==> src/rtl/rf_fifo.sv <==
// ----------------------------------------------------------------------------
// rf_fifo
//   Synchronous register-file FIFO with registered read data.
//   A word is pushed into a depth x ws register array at the write pointer.
//   The oldest word is popped into DataOut on the edge that samples the pop,
//   and valid is high for the one cycle that follows that edge.
//   Rejected pushes and pops raise a one-cycle overflow or underflow pulse.
//
// Parameters
//   ws     data word width in bits
//   depth  number of storage words; must be a power of two, at least 2
//   as     pointer width, $clog2(depth)
//
// Ports
//   clk        master clock; all state changes on its rising edge
//   reset      synchronous, active-high reset
//   push       write request; DataIn is stored this cycle when accepted
//   pop        read request; oldest word is in DataOut next cycle
//   DataIn     write data
//   DataOut    registered read data; holds when no pop is accepted
//   valid      DataOut was loaded by a pop accepted on the previous edge
//   full       count == depth
//   empty      count == 0
//   count      number of stored words, 0..depth
//   overflow   one-cycle pulse: push rejected
//   underflow  one-cycle pulse: pop rejected
// ----------------------------------------------------------------------------
module rf_fifo #(
   parameter int ws    = 4,
   parameter int depth = 8,
   parameter int as    = $clog2(depth)
) (
   input  logic          clk,
   input  logic          reset,
   input  logic          push,
   input  logic          pop,
   input  logic [ws-1:0] DataIn,
   output logic [ws-1:0] DataOut,
   output logic          valid,
   output logic          full,
   output logic          empty,
   output logic [as:0]   count,
   output logic          overflow,
   output logic          underflow
);

   localparam logic [as:0]   FULL_CNT = (as+1)'(depth);
   localparam logic [as:0]   CNT_ONE  = (as+1)'(1);
   localparam logic [as-1:0] PTR_ONE  = as'(1);

   logic [ws-1:0] mem_q [depth];

   logic [as-1:0] wr_ptr_q, wr_ptr_d;
   logic [as-1:0] rd_ptr_q, rd_ptr_d;
   logic [as:0]   count_q,  count_d;
   logic [ws-1:0] dout_q,   dout_d;
   logic          valid_q,  valid_d;
   logic          ovf_q,    ovf_d;
   logic          udf_q,    udf_d;

   logic          full_w;
   logic          empty_w;
   logic          pop_acc;
   logic          push_acc;

   assign full_w  = (count_q == FULL_CNT);
   assign empty_w = (count_q == '0);

   // A pop is never accepted from an empty FIFO, so a simultaneous push
   // into an empty FIFO cannot write through to DataOut. When full, the
   // accepted pop frees the slot the push is about to fill.
   assign pop_acc  = pop  & ~empty_w;
   assign push_acc = push & (~full_w | pop_acc);

   always_comb begin
      wr_ptr_d = wr_ptr_q;
      rd_ptr_d = rd_ptr_q;
      count_d  = count_q;
      dout_d   = dout_q;
      valid_d  = 1'b0;
      ovf_d    = push & ~push_acc;
      udf_d    = pop  & ~pop_acc;

      // Pointer width equals log2(depth), so plain increment wraps modulo depth.
      if (push_acc) begin
         wr_ptr_d = wr_ptr_q + PTR_ONE;
      end

      if (pop_acc) begin
         rd_ptr_d = rd_ptr_q + PTR_ONE;
         dout_d   = mem_q[rd_ptr_q];
         valid_d  = 1'b1;
      end

      case ({push_acc, pop_acc})
         2'b10:   count_d = count_q + CNT_ONE;
         2'b01:   count_d = count_q - CNT_ONE;
         default: count_d = count_q;
      endcase
   end

   always_ff @(posedge clk) begin
      if (reset) begin
         wr_ptr_q <= '0;
         rd_ptr_q <= '0;
         count_q  <= '0;
         dout_q   <= '0;
         valid_q  <= 1'b0;
         ovf_q    <= 1'b0;
         udf_q    <= 1'b0;
      end else begin
         wr_ptr_q <= wr_ptr_d;
         rd_ptr_q <= rd_ptr_d;
         count_q  <= count_d;
         dout_q   <= dout_d;
         valid_q  <= valid_d;
         ovf_q    <= ovf_d;
         udf_q    <= udf_d;
      end
   end

   // Storage is not reset; only the pointers and count define its contents.
   // When full with push and pop together, wr_ptr == rd_ptr: the read above
   // sees the old word because the write lands on the same edge.
   always_ff @(posedge clk) begin
      if (!reset && push_acc) begin
         mem_q[wr_ptr_q] <= DataIn;
      end
   end

   assign DataOut   = dout_q;
   assign valid     = valid_q;
   assign full      = full_w;
   assign empty     = empty_w;
   assign count     = count_q;
   assign overflow  = ovf_q;
   assign underflow = udf_q;

endmodule

==> config.mk <==
export PLATFORM = ihp-sg13g2
export DESIGN_NAME = rf_fifo
export DESIGN_NICKNAME = d
export VERILOG_FILES = /design/src/rtl/rf_fifo.sv
export SDC_FILE = /design/constraint.sdc
export NUM_CORES = 1
export LEC_CHECK = 0
export ABC_CLOCK_PERIOD_IN_PS = 3400
export BUFFER_PORTS_ARGS = -buffer_cell sg13g2_buf_2
export CAP_MARGIN = 5
export CORE_MARGIN = 24
export CORE_UTILIZATION = 37
export DETAILED_ROUTE_END_ITERATION = 8
export PLACE_DENSITY = 0.61
export SYNTH_ARGS = -nofsm -noshare
export SYNTH_HDL_FRONTEND = slang
export SYNTH_SLANG_ARGS = --single-unit
==> constraint.sdc <==
create_clock -name clk -period 3.4 [get_ports clk]
set_input_delay 0.34 -clock clk [delete_from_list [all_inputs] [get_ports clk]]
set_output_delay 0.34 -clock clk [all_outputs]
set_load 0.005 [all_outputs]
== After elaboration in Yosys (flattened, before gate mapping) ==
Memory sizes are Yosys's and may differ from the RTL's. A register that Yosys moved wholly into a read port is not among the register bits.
Index checks and enable logic that the tools add are counted.
Widths: inputs -> output; s select.

* $add $sub $neg: 4
* Eq/ne operators: 3
* Muxes and demuxes: 4
* Bitwise operators: 9
* Reductions and logical operators: 4

{| class="wikitable"
|+ Operators with widths
! operator !! count
|-
| $pmux 4 s2 || 1
|-
| $add 3x1->3 const B || 2
|-
| $add 4x1->4 const B || 1
|-
| $and 1x1->1 || 4
|-
| $eq 4x4->1 const B || 1
|-
| $logic_not 4->1 || 1
|-
| $not 1->1 || 4
|-
| $sub 4x1->4 const B || 1
|-
| $mux 1 || 3
|-
| $eq 2x1->1 const B || 1
|-
| $eq 2x2->1 const B || 1
|-
| $reduce_bool 2->1 || 1
|-
| $logic_and 1x1->1 || 1
|-
| $logic_not 1->1 || 1
|-
| $or 1x1->1 || 1
|}

* Flip-flop bits (word level): 13
* Memory bits (writable): 32
* Output and inout port bits: 13
* Logic and storage cells: 31
* Memories kept: 1

{| class="wikitable"
|+ Memory list
! memory !! depth !! bits a word !! read ports !! clocked after Yosys merged registers in !! wr ports !! line !! text
|-
| mem_q || 8 || 4 || 1 || 1 || 1 || 51 || <nowiki>logic [ws-1:0] mem_q [depth];</nowiki>
|}

== Logic depth before layout (Yosys ltp) ==
Gate-level depths: netlist of the first run.

* Depth after elaboration: 8
* Mapped depth: 7
* Depth with buffers taken out: 5

== Worst setup path before layout of the first run ==
No wires, ideal clock.

* Path kind: input to register
* Start: in pop
* End: mem mem_q[3][0]
* Setup time: 0.122 ns
* Arrival time: 0.986 ns
* Required time: 3.278 ns
* Slack: 2.292 ns
* Stages: 4
* Buffers on the path: 0
* Cell sequence: nor2b_2 > a21o_2 > nor4_2 > mux2_1

* Word-level cells in the longest chain between the ends: 6

{| class="wikitable"
|+ RTL lines
! element !! line !! text
|-
| start: declaration || 36 || <nowiki>input logic pop,</nowiki>
|-
| $and 1x1->1 || 72 || <nowiki>assign pop_acc = pop & ~empty_w;</nowiki>
|-
| $or 1x1->1 || 73 || <nowiki>assign push_acc = push & (~full_w | pop_acc);</nowiki>
|-
| $and 1x1->1 || 73 ||
|-
| $logic_and 1x1->1 || 126 || <nowiki>if (!reset && push_acc) begin</nowiki>
|-
| $mux 1 || 126 ||
|-
| $mux 1 (not written as such) || 127 || <nowiki>mem_q[wr_ptr_q] <= DataIn;</nowiki>
|-
| end: declaration || 51 ||
|}

Every way passes these cells.

== Worst setup path in the final report of the first run ==
* Start: reg count_q[3] (netlist: count[3])
* End: out empty

* Word-level cells in the longest chain between the ends: 1

{| class="wikitable"
|+ RTL lines
! element !! line !! text
|-
| start: declaration || 55 || <nowiki>logic [as:0] count_q, count_d;</nowiki>
|-
| start signal: assignment || 114 || <nowiki>count_q <= count_d;</nowiki>
|-
| $logic_not 4->1 || 67 || <nowiki>assign empty_w = (count_q == '0);</nowiki>
|-
| end: declaration || 41 || <nowiki>output logic empty,</nowiki>
|}

Every way passes these cells.

==> results_dict.tcl, run 1 <==
set metrics [dict create \
    register_area_mm2 0.00240 \
    nFillCells 691 \
    drive_gt1_frac 0.143 \
    critPathLaunch "count[3]$_SDFFE_PP0P_" \
    final_cell_mix "dfrbpq_1 (49), tiehi (49), mux2_1 (34), buf_2 (20), inv_1 (13)" \
    critPathBufInv 3 \
    dp_cells 263 \
    die_h_um 157 \
    clk-insertion-delay-late_ns 0.24 \
    postCtsSetupBuffers 0 \
    cts.sinks 49 \
    drv_fanout 0 \
    ys_warn_count 1 \
    critical_path_required_ns 3.06 \
    hold_start "mem_q[1][0]$_DFFE_PP_" \
    max-vdd-ir-drop_mv 1.98 \
    cts-buffers-inserted 9 \
    area_growth_pct 14.9 \
    period_needed_ns 1.40 \
    use_metal3 0.0655 \
    power_frac_comb 0.162 \
    initial_core_util 0.381 \
    row_count 28 \
    dr.pass1.iters 4 \
    setup_viol 0 \
    cp_max_fo 8 \
    root_buffer "buf_4" \
    drc_errors 0 \
    syn_area_mm2 0.00438 \
    cp_slowest_cell "or4_1" \
    grt_pass1_wl_um 10600 \
    cpPeakStageDelay_ns 0.31 \
    dp_hpwl_um 5090 \
    io_pins 21 \
    hold_violations 0 \
    post_drt_wl_per_cell_um 24.4 \
    status "finished clean" \
    pre_cts_ws_ns 2.01 \
    routed_wl_um 6800 \
    synth_top_area_frac 0.549 \
    worst_setup_path_start_kind "register" \
    clkPwrFrac 0.169 \
    grt_use_metal2 0.0987 \
    metal4_usage 0 \
    synth_area_leaders "dfrbpq_1 (55%), mux2_1 (14%), mux4_1 (7.0%)" \
    syn-instance-count 195 \
    pwr_density_cell_mw_per_mm2 281 \
    avgSynthCellArea_um2 22.4 \
    n_tap_cell 0 \
    n_antenna_cell 0 \
    dieWidth_um 157 \
    clk_pin_slew_ns 0.05 \
    crit_family "buffers and inverters" \
    maxCapViolCount 0 \
    fin_crit_sh 0.412 \
    fmax_ghz 0.713 \
    htree_num_levels 3 \
    p_switching_mw 0.265 \
    p_leak_nw 423 \
    gr-total-overflow 0 \
    cp_cell_sequence "buf_1 > or4_1 > inv_1 > buf_2" \
    fin_ws_ns 2.00 \
    internal-power_mw 1.15 \
    vias 1573 \
    nets 282 \
    max_slew.worst_pin.slew_ns 0.431 \
    fp.dieArea_mm2 0.0246 \
    grt_pass1_vias 1638 \
    yosysSeqAreaShare 0.549 \
    rr_startpoint "rd_ptr_q[0]$_SDFFE_PP0P_" \
    drt_iter0_drc 43 \
    synth.distinct_cells 36 \
    min_path_type "register to register" \
    endpoint_kind "primary output" \
    hold_buffers 0 \
    cp_data_arrival_time_ns 1.06 \
    globalplace.congestion 0.446 \
    grt_max_degree 9 \
    rsz0062_at_grt "false" \
    critical_path_class "register to primary output" \
    antenna_found_initial 0 \
    maxSlewHeadroom 0.828 \
    ant_nets 0 \
    core_mm2 0.0115 \
    slew_viol_final 0 \
    multi_input_area_mm2 0.00181 \
    final.setup.tns_ns 0 \
    io_buffer_count 20 \
    ys_ff_latch 49 \
    cts_tree "built" \
    cts_buffer_depth 2 \
    grt_util_all_layers 0.0402 \
    fin_skew_ns 0.00747 \
    cts_resized 0 \
    synth_top_area_cell "dfrbpq_1" \
    final_cells 279 \
    sw_frac_of_total 0.188 \
    vias_per_cell 5.64 \
    grt.busiest_layer "Metal2" \
    seqPwrFrac 0.669 \
]
[flip-flops by register name, summed over array words and instances, names as in the netlist]
name and count:
DataOut 4, count 4, mem_q 32, overflow 1, rd_ptr_q 3, underflow 1, valid 1, wr_ptr_q 3
[routing by layer]
metal / wire length, um / part of all wire / vias up
Metal3: 3130 / 0.46 / 14
Metal5: 0 / 0 / -
Metal4: 36 / 0.0053 / 2
Metal2: 3640 / 0.53 / 692
Metal1: - / - / 865
[Yosys cell counts]
cell type  instances
dfrbpq_1          49
mux2_1            34
a21oi_1           11
nor2_1            10
mux4_1             8
nor2b_1            8
nand2_1            7
o21ai_1            7
buf_1              6
inv_1              6
nand3_1            6
nand4_1            4
nor3_1             4
and3_1             3
nand2b_1           3
nor3_2             3
a21o_1             2
a22oi_1            2
nor4_2             2
or2_2              2
xnor2_1            2
xor2_1             2
a21o_2             1
a21oi_2            1
a221oi_1           1
and2_1             1
buf_16             1
buf_2              1
buf_4              1
inv_4              1
nand3b_1           1
nor2b_2            1
nor4_1             1
or2_1              1
or4_1              1
tiehi              1
[cells by family (layout without fill, tap and decap cells)]
logic type / after synthesis / after routing / share of synthesized area
and+or+nand+nor: 58 / 58 / 0.132
DFF: 49 / 49 / 0.549
muxes: 42 / 42 / 0.211
AOI/OAI and AO/OA: 25 / 25 / 0.0580
buffers and inverters: 16 / 52 / 0.0357
xor gates and xnor gates: 4 / 4 / 0.0133
other: 1 / 49 / 0.00166
[cell type report]
class                   count  share of cell area
flip-flops and latches     49               0.477
multi-input cells         129               0.361
tie cells                  49              0.0707
repair buffers             29              0.0491
clock buffers               9              0.0260
inverters                   7             0.00866
clock inverters             7             0.00758
[worst paths after layout]
check | end | slack, ns | cells after the start
worst max-delay path | empty | 2.00 | 4
worst min-delay path | mem_q[1][0]$_DFFE_PP_ | 0.32 | 1
worst max register to register | DataOut[0]$_SDFFE_PP0P_ | 2.06 | 5
worst min register to register | mem_q[1][0]$_DFFE_PP_ | 0.32 | 1
[worst register-to-register path, stage by stage (launching register included)]
cell and delay (ns):
dfrbpq_1 0.23, buf_1 0.38, mux4_1 0.35, nor2b_1 0.09, a21oi_1 0.08, a21oi_1 0.08
[through the flow]
step / utilization / area, um^2 / hold WS [ns] / total power, mW
floorplan: - / 4720 / 0.299 / 1.13
global placement: 0.423 / 4860 / 0.308 / 1.18
detailed placement: 0.423 / 4860 / 0.311 / 1.19
CTS: 0.438 / 5030 / 0.325 / 1.42
global route: 0.438 / 5030 / 0.336 / 1.48
finish: 0.438 / 5030 / 0.324 / 1.41
[power by group through the flow]
stage	Sequential, mW	Combinational (mW)	Clock, mW
after floorplan	0.945	0.185	0
after global placement	0.955	0.230	0
after detailed placement	0.956	0.230	0
after CTS	0.944	0.233	0.247
after global routing	0.951	0.256	0.268
final	0.943	0.229	0.238
Note: power is estimated with default switching activity, not from simulation.
==> inputs of run 2 (changes only) <==
--- a/config.mk
+++ b/config.mk
@@ -5,13 +5,13 @@
 export SDC_FILE = /design/constraint.sdc
 export NUM_CORES = 1
 export LEC_CHECK = 0
-export ABC_CLOCK_PERIOD_IN_PS = 3400
+export ABC_CLOCK_PERIOD_IN_PS = 1200
 export BUFFER_PORTS_ARGS = -buffer_cell sg13g2_buf_2
 export CAP_MARGIN = 5
 export CORE_MARGIN = 24
 export CORE_UTILIZATION = 37
 export DETAILED_ROUTE_END_ITERATION = 8
-export PLACE_DENSITY = 0.61
+export PLACE_DENSITY = 0.63
 export SYNTH_ARGS = -nofsm -noshare
 export SYNTH_HDL_FRONTEND = slang
 export SYNTH_SLANG_ARGS = --single-unit
==> constraint.sdc (replaced) <==
create_clock -name clk -period 1.2 [get_ports clk]
set_input_delay 0.12 -clock clk [delete_from_list [all_inputs] [get_ports clk]]
set_output_delay 0.12 -clock clk [all_outputs]
set_load 0.005 [all_outputs]
==> results_dict.tcl, run 2 (same netlist as run 1, synthesis figures left out) <==
set metrics [dict create \
    crit_family "flip-flops" \
    row_count 28 \
    slew_viol_final 0 \
    r2r_cells 5 \
    power_frac_comb 0.168 \
    p_leak_nw 418 \
    cp_max_fo 6 \
    cp_cell_sequence "nor3_2 > a21o_2 > nor4_2 > buf_1 > mux2_1" \
    drive_gt1_frac 0.145 \
    dp_hpwl_um 5250 \
    fin_skew_ns 0.00590 \
    period_needed_ns 1.10 \
    largest_reg_flops 32 \
    sw_frac_of_total 0.187 \
    maxSlewHeadroom 0.897 \
    r2r_setup_slack_ns 0.1 \
    critical_path_class "register to register" \
    critical_path_required_ns 1.32 \
    dieWidth_um 157 \
    p_switching_mw 0.752 \
    cp_slowest_cell "dfrbpq_1" \
    fp.dieArea_mm2 0.0246 \
    io_pins 21 \
    seqPwrFrac 0.666 \
    gr-total-overflow 0 \
    hold_buffers 0 \
    rsz0062_at_grt "false" \
    grt_max_degree 9 \
    critPathBufInv 1 \
    final_util 0.446 \
    maxCapViolCount 0 \
    max-vdd-ir-drop_mv 8.49 \
    routed_wl_um 6890 \
    htree_num_levels 3 \
    fin_crit_sh 0.921 \
    internal-power_mw 3.26 \
    status "finished clean" \
    cp_num_cells 5 \
    n_antenna_cell 0 \
    post_drt_wl_per_cell_um 23.7 \
    cp_data_arrival_time_ns 1.22 \
    grt_pass1_vias 1759 \
    root_buffer "buf_4" \
    cts_buffer_depth 2 \
    drc_errors 0 \
    vias 1586 \
    critPathLaunch "count[0]$_SDFFE_PP0P_" \
    postCtsSetupBuffers 0 \
    grt_util_all_layers 0.0417 \
    endpoint "mem_q[3][3]$_DFFE_PP_" \
    n_tap_cell 0 \
    final_cell_mix "dfrbpq_1 (49), tiehi (49), mux2_1 (34), buf_2 (21), buf_1 (18)" \
    cpPeakStageDelay_ns 0.24 \
    worst_setup_path_start_kind "register" \
    core_mm2 0.0115 \
    cts_resized 0 \
    r2r-end "mem_q[3][3]$_DFFE_PP_" \
    fmax_ghz 0.905 \
    clkPwrFrac 0.166 \
    cts_tree "built" \
    ant_nets 0 \
    drv_fanout 0 \
    io_buffer_count 20 \
    vias_per_cell 5.47 \
    nets 293 \
    hold_violations 0 \
    setup_viol 0 \
    pre_cts_ws_ns 0.108 \
    antenna_found_initial 0 \
    dr.pass1.iters 4 \
    cts.sinks 49 \
    area_growth_pct 17.1 \
    fin_ws_ns 0.0951 \
    nFillCells 691 \
    pwr_density_cell_mw_per_mm2 783 \
    min_path_type "primary input to register" \
    grt_pass1_wl_um 11200 \
    globalplace.congestion 0.447 \
    rr_startpoint "count[0]$_SDFFE_PP0P_" \
    endpoint_kind "register" \
    die_h_um 157 \
    max_slew.worst_pin.slew_ns 0.259 \
    regMostFlops "mem_q" \
    final.setup.tns_ns 0 \
    cts-buffers-inserted 9 \
    clk-insertion-delay-late_ns 0.23 \
    drt_iter0_drc 61 \
    clk_pin_slew_ns 0.05 \
    initial_core_util 0.381 \
]
==> run 2: cell count changes in the layout (fill, tap and decap cells not counted) <==
cell,previous run,this run
buf_1,9,18
buf_2,20,21
buf_8,0,1
==> run 2: layout make-up <==
class / instances / area, um^2 / share of cell area
inverter: 7 / 43.5 / 0.00850
multi-input combinational: 129 / 1810 / 0.354
clock buffer: 9 / 131 / 0.0255
clock inverter: 7 / 38.1 / 0.00743
sequential: 49 / 2400 / 0.468
tie: 49 / 356 / 0.0694
timing repair buffer: 40 / 345 / 0.0673
==> run 2: worst min path at each step <==
stage | from | to | slack [ns] | cells after the start
after floorplan | push | overflow$_SDFF_PP0_ | 0.23 | 2
after global placement | reset | wr_ptr_q[0]$_SDFFE_PP0P_ | 0.30 | 2
after detailed placement | reset | wr_ptr_q[0]$_SDFFE_PP0P_ | 0.30 | 2
after CTS | reset | wr_ptr_q[0]$_SDFFE_PP0P_ | 0.05 | 2
after global routing | reset | wr_ptr_q[0]$_SDFFE_PP0P_ | 0.04 | 2
final | reset | wr_ptr_q[0]$_SDFFE_PP0P_ | 0.06 | 2
==> run 2: metrics by stage <==
step / area [um^2] / instances / power (mW) / hold slack [ns]
2_1_floorplan: 4720 / 243 / 3.20 / 0.234
3_3_place_gp: 4960 / 274 / 3.38 / 0.302
3_5_place_dp: 4960 / 274 / 3.38 / 0.304
4_1_cts: 5130 / 290 / 4.04 / 0.0527
5_1_grt: 5130 / 290 / 4.21 / 0.0368
6_report: 5130 / 290 / 4.02 / 0.0571
==> run 2: worst register-to-register path, delay by kind of cell, from the launching register on <==
kind	cells	stage delay, ns
AOI/OAI and AO/OA	1	0.18
buffers and inverters	1	0.17
DFF	1	0.24
muxes	1	0.19
and+or+nand+nor	2	0.20
==> run 2: per-layer routing <==
layer	wire [um]	GRT usage
Metal5	0	0
Metal3	3050	0.0639
Metal4	143	0
Metal2	3690	0.108
==> run 2: power groups by stage <==
| stage | Combinational [mW] | Sequential, mW | Clock, mW |
|---|---|---|---|
| 2_1_floorplan | 0.525 | 2.68 | 0 |
| 3_3_place_gp | 0.671 | 2.71 | 0 |
| 3_5_place_dp | 0.675 | 2.71 | 0 |
| 4_1_cts | 0.680 | 2.68 | 0.690 |
| 5_1_grt | 0.749 | 2.69 | 0.762 |
| 6_report | 0.675 | 2.67 | 0.666 |
==> inputs of run 3 (changes only) <==
--- a/config.mk
+++ b/config.mk
@@ -5,13 +5,13 @@
 export SDC_FILE = /design/constraint.sdc
 export NUM_CORES = 1
 export LEC_CHECK = 0
-export ABC_CLOCK_PERIOD_IN_PS = 1200
+export ABC_CLOCK_PERIOD_IN_PS = 1380
 export BUFFER_PORTS_ARGS = -buffer_cell sg13g2_buf_2
 export CAP_MARGIN = 5
 export CORE_MARGIN = 24
 export CORE_UTILIZATION = 37
 export DETAILED_ROUTE_END_ITERATION = 8
-export PLACE_DENSITY = 0.63
+export PLACE_DENSITY = 0.61
 export SYNTH_ARGS = -nofsm -noshare
 export SYNTH_HDL_FRONTEND = slang
 export SYNTH_SLANG_ARGS = --single-unit
==> constraint.sdc (replaced) <==
create_clock -name clk -period 1.38 [get_ports clk]
set_input_delay 0.138 -clock clk [delete_from_list [all_inputs] [get_ports clk]]
set_output_delay 0.138 -clock clk [all_outputs]
set_load 0.005 [all_outputs]
==> results_dict.tcl, run 3 (same netlist as run 1, synthesis figures left out) <==
set metrics [dict create \
    pwr_density_cell_mw_per_mm2 686 \
    max_slew.worst_pin.slew_ns 0.344 \
    clk-insertion-delay-late_ns 0.24 \
    root_buffer "buf_4" \
    dp_cells 268 \
    io_buffer_count 20 \
    dp_hpwl_um 5140 \
    row_count 28 \
    cts.sinks 49 \
    fp.dieArea_mm2 0.0246 \
    grt_pass1_vias 1762 \
    worst_setup_path_start_kind "register" \
    grt_pass1_wl_um 11300 \
    hold_buffers 0 \
    ant_nets 0 \
    fin_crit_sh 0.869 \
    drc_errors 0 \
    vias_per_cell 5.64 \
    maxSlewHeadroom 0.863 \
    initial_core_util 0.381 \
    hold_ws_ns 0.145 \
    postCtsSetupBuffers 0 \
    area_growth_pct 16.1 \
    io_pins 21 \
    period_needed_ns 1.20 \
    slew_viol_final 0 \
    critical_path_class "register to register" \
    use_metal3 0.0681 \
    final_util 0.443 \
    antenna_found_initial 0 \
    grt_max_degree 9 \
    cts_tree "built" \
    grt_use_metal2 0.102 \
    dieWidth_um 157 \
    largest_reg_flops 32 \
    setup_viol 0 \
    metal4_usage 0 \
    final.setup.tns_ns 0 \
    fin_skew_ns 0.00426 \
    dr.pass1.iters 4 \
    htree_num_levels 3 \
    grt_util_all_layers 0.0416 \
    cp_slowest_cell "nor4_2" \
    globalplace.congestion 0.445 \
    nets 287 \
    drive_gt1_frac 0.148 \
    clk_pin_slew_ns 0.05 \
    cp_max_fo 8 \
    post_drt_wl_per_cell_um 24.2 \
    rsz0062_at_grt "false" \
    cts-buffers-inserted 9 \
    fmax_ghz 0.834 \
    n_tap_cell 0 \
    crit_family "simple AND/OR/NAND/NOR gates" \
    routed_wl_um 6870 \
    nFillCells 691 \
    p_leak_nw 419 \
    dpl_cell_area_mm2 0.00491 \
    cts_resized 0 \
    postLayoutCellArea_mm2 0.00508 \
    vias 1603 \
    hold_violations 0 \
    cts_buffer_depth 2 \
    endpoint_kind "register" \
    drv_fanout 0 \
    status "finished clean" \
    grt.busiest_layer "Metal2" \
    core_mm2 0.0115 \
    max-vdd-ir-drop_mv 7.41 \
    cpPeakStageDelay_ns 0.32 \
    critical_path_required_ns 1.50 \
    final_cell_mix "dfrbpq_1 (49), tiehi (49), mux2_1 (34), buf_2 (21), inv_1 (13)" \
    regMostFlops "mem_q" \
    fin_ws_ns 0.180 \
    final_cells 284 \
    design_power_total_mw 3.49 \
    gr-total-overflow 0 \
    cp_data_arrival_time_ns 1.32 \
    n_antenna_cell 0 \
    pre_cts_ws_ns 0.197 \
    drt_iter0_drc 77 \
    die_h_um 157 \
    maxCapViolCount 0 \
    cp_cell_sequence "nor3_2 > a21o_2 > nor4_2 > mux2_1" \
    critPathBufInv 0 \
    min_path_type "primary input to register" \
]
[run 3: changes by cell type in the layout (fill, tap and decap cells not counted), sizes merged]
cell	before	now
buf	49	43
[run 3: worst paths after layout]
path / endpoint / start / cells after the start / slack [ns]
setup / recovery: mem_q[2][0]$_DFFE_PP_ / count[1]$_SDFFE_PP0P_ / 4 / 0.18
hold / removal: mem_q[6][0]$_DFFE_PP_ / DataIn[0] / 2 / 0.14
setup reg to reg: mem_q[2][0]$_DFFE_PP_ / count[1]$_SDFFE_PP0P_ / 4 / 0.18
hold reg to reg: mem_q[3][3]$_DFFE_PP_ / mem_q[3][3]$_DFFE_PP_ / 1 / 0.32
[run 3: routing by layer]
metal | wire [um] | up-vias
Metal1 | - | 874
Metal2 | 3710 | 717
Metal3 | 3130 | 12
Metal4 | 19 | 0
Metal5 | 0 | -
[run 3: layout make-up]
type	count	area (um^2)	share of cell area
clock buffer	9	131	0.0257
clock inverter	7	38.1	0.00750
inverter	7	43.5	0.00857
multi-input combinational	129	1810	0.357
sequential	49	2400	0.472
tie	49	356	0.0700
timing repair buffer	34	301	0.0593
[run 3: power breakdown]
part	internal, mW	switching, mW	total, mW
registers	2.23	0.0895	2.32
clock network	0.256	0.332	0.588
logic	0.339	0.235	0.575
total	2.83	0.656	3.49
